<file path="config.mk">
export PLATFORM = ihp-sg13g2
export DESIGN_NAME = pkt_merge_arb_avlstrm
export DESIGN_NICKNAME = d
export VERILOG_FILES = /design/src/rtl/pkt_arb_pkg.sv /design/src/rtl/pkt_merge_arb_avlstrm_rr_pick.sv /design/src/rtl/pkt_merge_arb_avlstrm.sv
export SDC_FILE = /design/constraint.sdc
export NUM_CORES = 1
export LEC_CHECK = 0
export CAP_MARGIN = 20
export CORE_AREA = 18 18 554 557
export CTS_CLUSTER_SIZE = 5
export DETAILED_ROUTE_END_ITERATION = 8
export DIE_AREA = 0 0 572 575
export DONT_BUFFER_PORTS = 1
export HOLD_SLACK_MARGIN = 0.05
export PLACE_DENSITY = 0.3
export SLEW_MARGIN = 0
export SYNTH_ARGS = -nofsm -noshare
export SYNTH_HDL_FRONTEND = slang
export SYNTH_SLANG_ARGS = --single-unit
</file>
<file path="constraint.sdc">
create_clock -name Clk -period 2.4 [get_ports Clk]
set_input_delay 0.48 -clock Clk [delete_from_list [all_inputs] [get_ports Clk]]
set_output_delay 0.48 -clock Clk [all_outputs]
set_load 0.005 [all_outputs]
</file>
<file path="src/rtl/pkt_arb_pkg.sv">
// Shared types and stats register map for the packet merge arbiter.
package pkt_arb_pkg;

    typedef enum logic [1:0] {
        ARB  = 2'd0,
        WAIT = 2'd1,
        PKT  = 2'd2
    } arb_state_t;

    // Counter addresses as seen through stats_packer_avlstrm
    localparam logic [7:0] REG_ARB_PKT0 = 8'h00;
    localparam logic [7:0] REG_ARB_PKT1 = 8'h01;
    localparam logic [7:0] REG_ARB_PKT2 = 8'h02;
    localparam logic [7:0] REG_ARB_PKT3 = 8'h03;
    localparam logic [7:0] REG_ARB_PKT4 = 8'h04;
    localparam logic [7:0] REG_ARB_PKT5 = 8'h05;
    localparam logic [7:0] REG_ARB_PKT6 = 8'h06;
    localparam logic [7:0] REG_ARB_PKT7 = 8'h07;
    localparam logic [7:0] REG_ARB_ERR  = 8'h08;

endpackage

</file>
<file path="src/rtl/pkt_merge_arb_avlstrm_rr_pick.sv">
// Rotating-start priority encoder: first set request at or after ptr, with wrap.
module rr_pick #(
    parameter int N     = 2,
    parameter int PTR_W = 1
) (
    input  logic [N-1:0]     req,
    input  logic [PTR_W-1:0] ptr,
    output logic [PTR_W-1:0] grant_idx,
    output logic             grant_vld
);

    // Scan from the farthest offset down so the nearest request wins last
    always_comb begin
        grant_vld = 1'b0;
        grant_idx = '0;
        for (int k = N - 1; k >= 0; k--) begin
            int idx;
            idx = int'(ptr) + k;
            if (idx >= N) idx = idx - N;
            if (req[idx]) begin
                grant_vld = 1'b1;
                grant_idx = PTR_W'(idx);
            end
        end
    end

endmodule

</file>
<file path="src/rtl/pkt_merge_arb_avlstrm.sv">
// Packet-atomic weighted round-robin merge of N_IN Avalon-ST streams.
module pkt_merge_arb_avlstrm
    import pkt_arb_pkg::*;
#(
    parameter int N_IN     = 2,
    parameter int WIDTH    = 512,
    parameter int EMPTY_W  = 6,
    parameter int WEIGHT_W = 4
) (
    input  logic                     Clk,
    input  logic                     Rst,
    input  logic [N_IN*WIDTH-1:0]    in_data,
    input  logic [N_IN-1:0]          in_valid,
    input  logic [N_IN-1:0]          in_sop,
    input  logic [N_IN-1:0]          in_eop,
    input  logic [N_IN*EMPTY_W-1:0]  in_empty,
    output logic [N_IN-1:0]          in_ready,
    output logic [WIDTH-1:0]         out_data,
    output logic                     out_valid,
    output logic                     out_sop,
    output logic                     out_eop,
    output logic [EMPTY_W-1:0]       out_empty,
    input  logic                     out_ready,
    input  logic [N_IN*WEIGHT_W-1:0] cfg_weight,
    output logic [N_IN*32-1:0]       stats_pkt,
    output logic [31:0]              stats_err
);

    localparam int PTR_W = (N_IN > 1) ? $clog2(N_IN) : 1;
    localparam int CNT_W = $clog2(N_IN + 1);

    arb_state_t state;
    logic [PTR_W-1:0] ptr, sel, grant_idx, cur, ptr_nxt;
    logic [WEIGHT_W-1:0] used, used_nxt, w_eff;
    logic [WEIGHT_W:0] new_used;
    logic grant_vld, hs, start_hs, eop_hs;
    logic [N_IN-1:0] orphan;
    logic [CNT_W-1:0] n_orph;
    logic [32:0] err_sum;

    logic [N_IN-1:0][WIDTH-1:0]    data_arr;
    logic [N_IN-1:0][EMPTY_W-1:0]  empty_arr;
    logic [N_IN-1:0][WEIGHT_W-1:0] w_arr;
    logic [N_IN-1:0][31:0]         pkt_cnt;

    assign data_arr  = in_data;
    assign empty_arr = in_empty;
    assign w_arr     = cfg_weight;
    assign stats_pkt = pkt_cnt;

    rr_pick #(.N(N_IN), .PTR_W(PTR_W)) u_pick (
        .req       (in_valid & in_sop),
        .ptr       (ptr),
        .grant_idx (grant_idx),
        .grant_vld (grant_vld)
    );

    // In ARB the candidate is shown immediately; afterwards sel is frozen
    always_comb begin
        cur       = (state == ARB) ? grant_idx : sel;
        out_valid = (state == ARB) ? grant_vld : in_valid[cur];
        out_data  = data_arr[cur];
        out_sop   = in_sop[cur];
        out_eop   = in_eop[cur];
        out_empty = empty_arr[cur];
        orphan    = (state == ARB) ? (in_valid & ~in_sop) : '0;
        in_ready  = orphan;
        if (out_valid) in_ready[cur] = out_ready;
    end

    assign hs       = out_valid & out_ready;
    assign start_hs = hs & (state != PKT);
    assign eop_hs   = hs & out_eop;

    // Weighted pointer update applied on each packet-start handshake
    always_comb begin
        w_eff    = (w_arr[cur] == '0) ? WEIGHT_W'(1) : w_arr[cur];
        new_used = (cur == ptr) ? ({1'b0, used} + 1'b1) : (WEIGHT_W + 1)'(1);
        if (new_used >= {1'b0, w_eff}) begin
            ptr_nxt  = (cur == PTR_W'(N_IN - 1)) ? '0 : cur + 1'b1;
            used_nxt = '0;
        end else begin
            ptr_nxt  = cur;
            used_nxt = new_used[WEIGHT_W-1:0];
        end
    end

    always_comb begin
        n_orph = '0;
        for (int i = 0; i < N_IN; i++) n_orph = n_orph + CNT_W'(orphan[i]);
        err_sum = {1'b0, stats_err} + 33'(n_orph);
    end

    always_ff @(posedge Clk or posedge Rst) begin
        if (Rst) begin
            state <= ARB;
            sel   <= '0;
            ptr   <= '0;
            used  <= '0;
        end else begin
            if (start_hs) begin
                ptr  <= ptr_nxt;
                used <= used_nxt;
            end
            case (state)
                ARB: if (grant_vld) begin
                    sel <= grant_idx;
                    if (!out_ready)   state <= WAIT;
                    else if (!out_eop) state <= PKT;
                end
                WAIT: if (hs) state <= out_eop ? ARB : PKT;
                PKT:  if (eop_hs) state <= ARB;
                default: state <= ARB;
            endcase
        end
    end

    always_ff @(posedge Clk or posedge Rst) begin
        if (Rst) stats_err <= '0;
        else     stats_err <= err_sum[32] ? '1 : err_sum[31:0];
    end

    for (genvar i = 0; i < N_IN; i++) begin : g_cnt
        always_ff @(posedge Clk or posedge Rst) begin
            if (Rst)                                  pkt_cnt[i] <= '0;
            else if (eop_hs && cur == PTR_W'(i))      pkt_cnt[i] <= pkt_cnt[i] + 32'd1;
        end
    end

endmodule

</file>
==> run metrics, run 1 <==
Vias/cell=8.99; Commonest cells post-synth=524 x mux2_1, 104 x dfrbpq_1, 97 x buf_1, 79 x nand2_1, 59 x xnor2_1; CTS Hold Buffers Added=0; Yosys top cell by area=mux2_1; deepest clock path buffer count=2; # setup viols final=0; I/O Buffers=0; Pre-antenna DRT Iters=5; worst setup path category=input port to output port; Num CTS Buffers=17; dominant cells by area after synthesis=mux2_1 48%, dfrbpq_1 26%, xnor2_1 4.3%, buf_1 3.6%, nand2_1 2.9%; GPL Wtd Cong=0.895; Slew Viols, Final=0; HPWL Detailed=255000 um; IO Count=1672; pins over their fanout limit=1; crit path launch=in_valid[0]; CP endpoint kind=output port; Vias=12294; CP required=1.92 ns; well tap count=0; Clock transition at path regs=0.03 ns; gr usage total=9.88%; Synthesized Nets=2206; Core Rows=142; Cell Area, Synth=19800 um2; P&R area growth vs syn=22.5%; most common cell in the netlist=mux2_1; initial antenna violation count=209; die area=329000 um2; hold path startpoint=stats_pkt[31]$_DFFE_PP0P_; RSZ-0062 raised after global routing=no; Hold Violations, Final=0; core box area=288000 um2; dominant synthesized flop cell=dfrbpq_1; CTS Sinks=104; FF+latch count, synth=104; Die W=572 um; reg-to-reg startpoint=state[1]$_DFFE_PP0P_; TritonCTS clock tree=built; Least-Margin Pin Slew=0.437 ns; worst-skew pair later-pin latency=0.22 ns; root buffer cell=buf_16; worst min path class=register to register; Post-Route Utilization=8.44%; Yosys top cell area share=48.0%; Mapped Avg Cell Area=17.2 um2; Final Skew=0.00341 ns; Final period util=92.3%; detailed-route DRC error count=0; Critical Path AT=1.74 ns; final hold slack=0.295 ns; Leakage=16600 nW; Yosys Warn Count=1; synthesized netlist cell count=1153; WL per Instance=193 um; largest net degree at the start of global routing=17; Rel. slew slack=82.6%; Yosys cell types=34; H-tree depth=4; Max-cap violations=0; CP Launch Type=input port; vias in the first global route=11073; status=finished with violations; DRT iter0 DRCs=1434; Net count, final=2377; Die Ht=575 um; initial core utilization=6.89%; Worst VDD drop=5.53 mV; Max Clock Freq=0.451 GHz; post-synthesis sequential area ratio=25.7%; Pwr Density=688 nW/um2; failing checks=fanout limit; share of cells above drive strength 1=17.5%; routed wire length=265000 um; crit path time final=2.22 ns; crit path max fanout=8; total grt overflow=0; first-pass GRT wire length=292000 um; post-route antenna net violation count=0
cell usage in the layout, fill, tap and decap left out, drive strengths merged:
cell / instances
a221oi: 4
a21o: 8
dfrbpq: 104
nand2b: 4
and4: 9
nor4: 9
nor2: 24
xnor2: 59
nand4: 20
nand2: 80
inv: 24
nor3: 13
nor2b: 10
buf: 292
a21oi: 11
a22oi: 5
mux2: 524
and3: 8
and2: 17
nand3b: 3
antennanp: 38
xor2: 28
or3: 1
or2: 6
nand3: 43
o21ai: 19
or4: 5
final cells by class:
cell class / instances / area [um2]
flip-flops and latches: 104 / 5100
repair buffers: 275 / 4410
clock inverters: 8 / 43.5
fillers: 21716 / 263000
multi-input cells: 910 / 13700
inverters: 16 / 88.9
diodes: 38 / 207
clock buffers: 17 / 771
per-stage QoR:
step	instance area, um2	worst slack [ns]	TNS (ns)	std cells	power (mW)
finish	24300	0.184	0	1368	16.7
global route	24300	0.00633	0	1365	17.5
CTS	23900	-0.00975	-0.0448	1324	16.7
detailed placement	23100	-0.239	-11.02	1299	14.9
global placement	23000	-0.146	-2.75	1297	15.0
floorplan	19800	0.279	0	1153	9.01
state kept, by name, summed over array words and instances (netlist names):
name	count
sel	1
state	2
ptr	1
stats_pkt	64
stats_err	32
used	4
critical path: stages:
cell and delay (ns):
nand3b_1 0.05, nand4_1 0.18, nand2_2 0.11, buf_8 0.11, buf_4 0.14, buf_8 0.11, buf_1 0.14, buf_2 0.18
mux2_1 0.22
kinds of logic after synthesis:
kind of cell    Yosys count  share of synthesized area, %
compound gates           47                          2.45
xor+xnor                 87                          6.37
buf+inv                 139                          5.61
flops                   104                          25.7
mux                     524                          48.0
simple gates            252                          11.9
path summary, 6_finish.rpt:
check / to / slack (ns) / depth (start not counted)
hold / removal: stats_pkt[31]$_DFFE_PP0P_ / 0.30 / 1
max in group asynchronous: sel$_DFFE_PP0P_ / 1.33 / 3
setup reg to reg: stats_err[20]$_DFF_PP0_ / 0.25 / 12
hold reg to reg: stats_pkt[31]$_DFFE_PP0P_ / 0.30 / 1
setup / recovery: out_data[368] / 0.18 / 9
min in group asynchronous: stats_pkt[12]$_DFFE_PP0P_ / 0.46 / 1
report_power, final:
group / internal (mW) / switching [mW]
Combinational: 6.46 / 5.85
Sequential: 2.60 / 0.202
Clock: 1.03 / 0.548
Total: 10.1 / 6.60
layer usage:
metal / global-route usage [%] / wire length [um] / up-vias
Metal1: - / - / 4582
Metal2: 20.6 / 117000 / 6286
Metal3: 18.1 / 132000 / 1042
Metal4: 1.02 / 12100 / 384
Metal5: 0.0439 / 3140 / -
what timing repair did:
action / 4_1_cts / 5_1_grt
resized for setup: 20 / 17
setup buffers: 0 / 6
endpoints found under the setup margin: 193 / 181
pin swaps: 1 / 2
(Power assumes the default switching activity.)
==> run 2: changes to the inputs <==
==> constraint.sdc (replaced) <==
create_clock -name Clk -period 2.7 [get_ports Clk]
set_input_delay 0.54 -clock Clk [delete_from_list [all_inputs] [get_ports Clk]]
set_output_delay 0.54 -clock Clk [all_outputs]
set_load 0.005 [all_outputs]
==> run 2 against run 1 <==
Compared with the run above:
- the run still ends with fanout limit unresolved
- largest power group unchanged
- via count shrank 2.7%
- utilization fell by 0.37 points
- sequential power shrank 11%
- power shrank 14%
- wire length shrank 6.4%
==> run metrics, run 2 (synthesis results as in run 1) <==
failing checks=fanout limit (unchanged); CP endpoint kind=output port (unchanged); Net count, final=2344 (was 2377); crit path time final=2.48 ns; P&R area growth vs syn=17.2% (was 22.5%); share of cells above drive strength 1=13.0% (was 17.5%); CP required=2.16 ns (was 1.92 ns); GPL Wtd Cong=0.890 (was 0.895); Finished Cell Area=23200 um2 (was 24300 um2); Critical Path AT=1.94 ns (was 1.74 ns); Cell Chain, Critical Path=nor2_2, nand4_1, nand2_1, buf_2, buf_1, buf_1, buf_2, mux2_1 (was nand3b_1, nand4_1, nand2_2, buf_8, buf_4, buf_8, buf_1, buf_2, mux2_1); routed wire length=248000 um (was 265000 um); slowest stage cell, crit path=mux2_1 (unchanged); CP Launch Type=register (was input port); CP Buf/Inv Count=4 (was 5); hold path startpoint=stats_pkt[51]$_DFFE_PP0P_ (was stats_pkt[31]$_DFFE_PP0P_); Slew Viols, Final=0 (unchanged); Core Rows=142 (unchanged); TritonCTS clock tree=built (unchanged); Pwr Density=622 nW/um2 (was 688 nW/um2); CP peak stage delay=0.25 ns (was 0.22 ns); Vias=11968 (was 12294); Die Ht=575 um (unchanged); Rel. slew slack=83.4% (was 82.6%); commonest non-fill, non-tap cell in the layout=mux2_1 (unchanged); Die W=572 um (unchanged); initial core utilization=6.89% (unchanged); worst setup path category=register to output port (was input port to output port); WL per Instance=188 um (was 193 um); well tap count=0 (unchanged); placed inst area=22300 um2 (was 23100 um2); Least-Margin Pin Slew=0.416 ns (was 0.437 ns); family with the most delay on the worst path=buffers and inverters (unchanged); Final Skew=0.00440 ns (was 0.00341 ns); I/O Buffers=0 (unchanged); reg-to-reg startpoint=state[1]$_DFFE_PP0P_ (unchanged); worst-skew pair later-pin latency=0.22 ns (about the same); Final period util=92.0%; worst min path class=register to register (unchanged); Clock transition at path regs=0.03 ns (about the same); max FFs per register=64 (unchanged); HPWL Detailed=238000 um (was 255000 um); R2R Setup Slk=0.55 ns (was 0.25 ns); pins over their fanout limit=1 (unchanged); H-tree depth=4 (unchanged); RSZ-0062 raised after global routing=no (unchanged); core box area=288000 um2 (unchanged); Pre-antenna DRT Iters=6 (was 5); Vias/cell=9.11 (was 8.99); hold depth=1 (unchanged); first-pass GRT wire length=275000 um (was 292000 um); most frequent cells in the layout=524 x mux2_1, 104 x buf_1, 104 x dfrbpq_1, 95 x buf_8, 79 x nand2_1 (was 512 x mux2_1, 131 x buf_8, 102 x dfrbpq_1, 89 x buf_1, 78 x nand2_1); detailed-route DRC error count=0 (unchanged); largest net degree at the start of global routing=17 (unchanged); total grt overflow=0 (unchanged); vias in the first global route=11023 (was 11073); CTS Sinks=104 (unchanged); Hold Crit Endpoint=stats_pkt[51]$_DFFE_PP0P_ (was stats_pkt[31]$_DFFE_PP0P_); post-route antenna net violation count=0 (unchanged); root buffer cell=buf_16 (unchanged); DRT iter0 DRCs=1397 (was 1434); Metal4 wire length=13200 um (was 12100 um); Leakage=16600 nW (about the same); Hold Violations, Final=0 (unchanged); status=finished with violations (unchanged); R2R Path End=stats_err[30]$_DFF_PP0_ (was stats_err[20]$_DFF_PP0_); Routed Metal2 length=107000 um (was 117000 um); cell depth of the worst flop-to-flop path=9 (was 12); Num CTS Buffers=17 (unchanged); post-route setup TNS=0 ns (unchanged); Max Clock Freq=0.403 GHz; die area=329000 um2 (unchanged); Metal3 wire len=124000 um (was 132000 um); IO Count=1672 (unchanged); crit path max fanout=8 (unchanged); Worst VDD drop=4.80 mV (was 5.53 mV); Max-cap violations=0 (unchanged); initial antenna violation count=151 (was 209); # setup viols final=0 (unchanged); gr usage total=9.21% (was 9.88%); deepest clock path buffer count=2 (unchanged)
run 2: worst max path at each step:
stage                 endpoint                  from  cells after the start
4_1_cts          out_data[496]  state[1]$_DFFE_PP0P_                      8
2_1_floorplan  ptr$_DFFE_PP0P_                   Rst                      1
3_5_place_dp     out_data[496]           in_valid[0]                      8
3_3_place_gp     out_data[458]           in_valid[0]                      8
5_1_grt          out_data[182]  state[0]$_DFFE_PP0P_                      8
6_report         out_data[470]  state[1]$_DFFE_PP0P_                      8
run 2: where the power goes:
part	internal, mW	total [mW]	switching [mW]
clock network	0.918	1.42	0.487
logic	5.09	10.5	5.43
registers	2.30	2.49	0.188
run 2: cell type report:
| type | instances | area [um2] |
|---|---|---|
| diodes | 17 | 92.5 |
| clock inverters | 8 | 43.5 |
| multi-input cells | 910 | 13600 |
| flip-flops and latches | 104 | 5090 |
| inverters | 16 | 87.1 |
| repair buffers | 242 | 3520 |
| fillers | 21763 | 264000 |
| clock buffers | 17 | 771 |
run 2: per-stage QoR:
step | hold slack, ns | power, mW | util [%] | cells | setup slack (ns)
3_3_place_gp | 0.309 | 13.2 | 7.76 | 1272 | 0.143
5_1_grt | 0.327 | 15.2 | 8.08 | 1313 | 0.0195
4_1_cts | 0.317 | 14.6 | 8.04 | 1297 | 0.110
2_1_floorplan | 0.268 | 8.02 | - | 1153 | 0.164
3_5_place_dp | 0.310 | 13.1 | 7.76 | 1272 | 0.160
6_report | 0.307 | 14.4 | 8.08 | 1314 | 0.216
run 2: what timing repair did:
item | in CTS | in global routing
setup endpoints to repair | 0 | 18
setup buffers | 0 | 0
gates resized for setup | 0 | 3
hold buffers | 0 | 0
run 2: metal layers:
layer | part of all wire, % | track usage, %
Metal3 | 50 | 16.8
Metal5 | 1.3 | 0.172
Metal4 | 5.3 | 1.42
Metal2 | 43 | 18.7
==> run 3: changes to the inputs <==
--- a/config.mk
+++ b/config.mk
@@ -5,14 +5,14 @@
 export SDC_FILE = /design/constraint.sdc
 export NUM_CORES = 1
 export LEC_CHECK = 0
+export BUFFER_PORTS_ARGS = -buffer_cell sg13g2_buf_4
 export CAP_MARGIN = 20
-export CORE_AREA = 18 18 554 557
+export CORE_AREA = 18 18 558 561
 export CTS_CLUSTER_SIZE = 5
 export DETAILED_ROUTE_END_ITERATION = 8
-export DIE_AREA = 0 0 572 575
-export DONT_BUFFER_PORTS = 1
+export DIE_AREA = 0 0 576 579
 export HOLD_SLACK_MARGIN = 0.05
-export PLACE_DENSITY = 0.3
+export PLACE_DENSITY = 0.32
 export SLEW_MARGIN = 0
 export SYNTH_ARGS = -nofsm -noshare
 export SYNTH_HDL_FRONTEND = slang
==> run 3 against run 2 <==
Compared with the run above:
- the flow still finishes with violations (fanout limit)
- clock power is essentially flat
- die area increased by 1.4%
- global-route usage grew 0.92 points
- critical path depth increased by 2
- critical endpoint is now out_data[354]
- utilization is 7.5 points higher
- register-to-register slack gained 0.03 ns
- fmax grew 1.7%
- highest routed layer unchanged
- setup slack improved by 0.041 ns
- sequential power fell by 2%
- largest cell class is now buffers
- sequential share of layout area fell by 11 points
- wire length rose by 9.7%
- combinational power up 38%
==> run metrics, run 3 (synthesis results as in run 1) <==
R2R Setup Slk=0.58 ns (was 0.55 ns); Pre-antenna DRT Iters=4 (was 6); R2R Path End=stats_err[20]$_DFF_PP0_ (was stats_err[30]$_DFF_PP0_); post-route antenna net violation count=0 (unchanged); reg-to-reg startpoint=state[0]$_DFFE_PP0P_ (was state[1]$_DFFE_PP0P_); WL per Instance=94.3 um (was 188 um); failing checks=fanout limit (unchanged); GPL Wtd Cong=0.702 (was 0.890); CP Launch Type=input port (was register); CP endpoint kind=output port (unchanged); TritonCTS clock tree=built (unchanged); initial antenna violation count=34 (was 151); Post-Route Utilization=15.6% (was 8.08%); share of cells above drive strength 1=61.4% (was 13.0%); # setup viols final=0 (unchanged); Pwr Total=18.4 mW (was 14.4 mW); total grt overflow=0 (unchanged); Place WS=0.0178 ns (was 0.160 ns); Rel. slew slack=86.4% (was 83.4%); switching share of power=38.1% (was 42.3%); Die W=576 um (was 572 um); Hold Violations, Final=0 (unchanged); crit path launch=in_sop[0] (was state[1]$_DFFE_PP0P_); Critical Path AT=1.90 ns (was 1.94 ns); Critical Path End=out_data[354] (was out_data[470]); gr usage total=10.1% (was 9.21%); crit path time final=2.44 ns (was 2.48 ns); max FFs per register=64 (unchanged); Post-CTS Setup Bufs=0 (unchanged); Internal=11.4 mW (was 8.31 mW); part of the power in the clock network=7.7% (was 9.8%); worst-skew pair later-pin latency=0.22 ns (about the same); Clock transition at path regs=0.03 ns (about the same); share of power burned in registers=13.3% (was 17.3%); pins over their fanout limit=1 (unchanged); Least-Margin Pin Slew=0.340 ns (was 0.416 ns); core box area=292000 um2 (was 288000 um2); most frequent cells in the layout=1682 x buf_4, 524 x mux2_1, 104 x dfrbpq_1, 84 x buf_1, 78 x nand2_1 (was 524 x mux2_1, 104 x buf_1, 104 x dfrbpq_1, 95 x buf_8, 79 x nand2_1); worst setup path category=input port to output port (was register to output port); deepest clock path buffer count=2 (unchanged); I/O Buffers=1671 (was 0); IO Count=1672 (unchanged); Vias/cell=5.74 (was 9.11); first-pass GRT wire length=320000 um (was 275000 um); Pwr Density=404 nW/um2 (was 622 nW/um2); Worst VDD drop=6.12 mV (was 4.80 mV); Metal4 wire length=2810 um (was 13200 um); Net count, final=3921 (was 2344); Max-cap violations=0 (unchanged); commonest non-fill, non-tap cell in the layout=buf_4 (was mux2_1); HPWL Detailed=262000 um (was 238000 um); Slew Viols, Final=0 (unchanged); P&R area growth vs syn=130% (was 17.2%); Routed Metal2 length=131000 um (was 107000 um); worst min path class=register to register (unchanged); Gate power share=79.0% (was 72.9%); crit path max fanout=8 (unchanged); routed wire length=271000 um (was 248000 um); well tap count=0 (unchanged); Worst Setup Slack, final=0.256 ns (was 0.216 ns); Die Ht=579 um (was 575 um); status=finished with violations (unchanged); H-tree depth=4 (unchanged); Num CTS Buffers=17 (unchanged); root buffer cell=buf_16 (unchanged); Metal3 wire len=136000 um (was 124000 um); net switching power figure=7.01 mW (was 6.11 mW); Vias=16525 (was 11968); vias in the first global route=18360 (was 11023); CTS Sinks=104 (unchanged); CP required=2.16 ns (about the same); Final Skew=0.00553 ns (was 0.00440 ns); die area=334000 um2 (was 329000 um2); Max Clock Freq=0.409 GHz (was 0.403 GHz); DRT iter0 DRCs=1064 (was 1397); Final period util=90.5% (was 92.0%); Leakage=15800 nW (was 16600 nW); initial core utilization=6.80% (was 6.89%); largest net degree at the start of global routing=17 (unchanged); RSZ-0062 raised after global routing=yes (was no); cell depth of the worst flop-to-flop path=11 (was 9); Core Rows=143 (was 142); detailed-route DRC error count=0 (unchanged)
[run 3: cell type report]
| cell class | instances | area [um2] |
|---|---|---|
| clock buffers | 17 | 771 |
| clock inverters | 8 | 43.5 |
| diodes | 4 | 21.8 |
| inverters | 16 | 87.1 |
| fillers | 21419 | 246000 |
| flip-flops and latches | 104 | 5090 |
| multi-input cells | 910 | 13600 |
| repair buffers | 1819 | 25900 |
[run 3: worst max-delay path: stages]
cell	delay [ns]
buf_4	0.08
nand3b_1	0.06
nand4_1	0.18
nand2_2	0.16
buf_8	0.15
buf_16	0.10
buf_2	0.13
buf_1	0.18
mux2_1	0.21
buf_4	0.09
[run 3: routing by layer]
layer,track usage [%],part of all wire (%),vias to the layer above
Metal1,-,-,7628
Metal5,0.373,0.65,-
Metal2,22.1,48,8532
Metal3,18.2,50,313
Metal4,0.155,1.0,52
[run 3: worst min-delay path by stage]
stage,from,to,cells past startpoint
finish,stats_pkt[44]$_DFFE_PP0P_,stats_pkt[44]$_DFFE_PP0P_,1
global route,stats_pkt[63]$_DFFE_PP0P_,stats_pkt[63]$_DFFE_PP0P_,1
floorplan,stats_pkt[63]$_DFFE_PP0P_,stats_pkt[63]$_DFFE_PP0P_,1
detailed placement,stats_pkt[63]$_DFFE_PP0P_,stats_pkt[63]$_DFFE_PP0P_,1
CTS,stats_pkt[63]$_DFFE_PP0P_,stats_pkt[63]$_DFFE_PP0P_,1
global placement,stats_pkt[63]$_DFFE_PP0P_,stats_pkt[63]$_DFFE_PP0P_,1
[run 3: power by group through the flow]
stage | combinational, mW | sequential (mW) | clock, mW
floorplan | 5.63 | 2.39 | 0
global placement | 14.7 | 2.46 | 0
detailed placement | 14.7 | 2.46 | 0
CTS | 14.7 | 2.44 | 1.44
global route | 15.4 | 2.46 | 1.49
finish | 14.5 | 2.44 | 1.42
[run 3: timing repair]
action,in CTS,in global routing
hold buffers,0,0
endpoints found under the setup margin,67,9
gates resized for setup,1,1
pin swaps,0,1
gates cloned,0,0
[run 3: per-stage QoR]
stage | instance area (um2) | std cells | hold slack (ns) | TNS [ns]
after floorplan | 19800 | 1153 | 0.268 | 0
after global placement | 44700 | 2849 | 0.278 | -0.0511
after detailed placement | 44700 | 2849 | 0.282 | 0
after CTS | 45500 | 2874 | 0.291 | 0
after global routing | 45600 | 2878 | 0.303 | -0.0179
final | 45600 | 2878 | 0.287 | 0
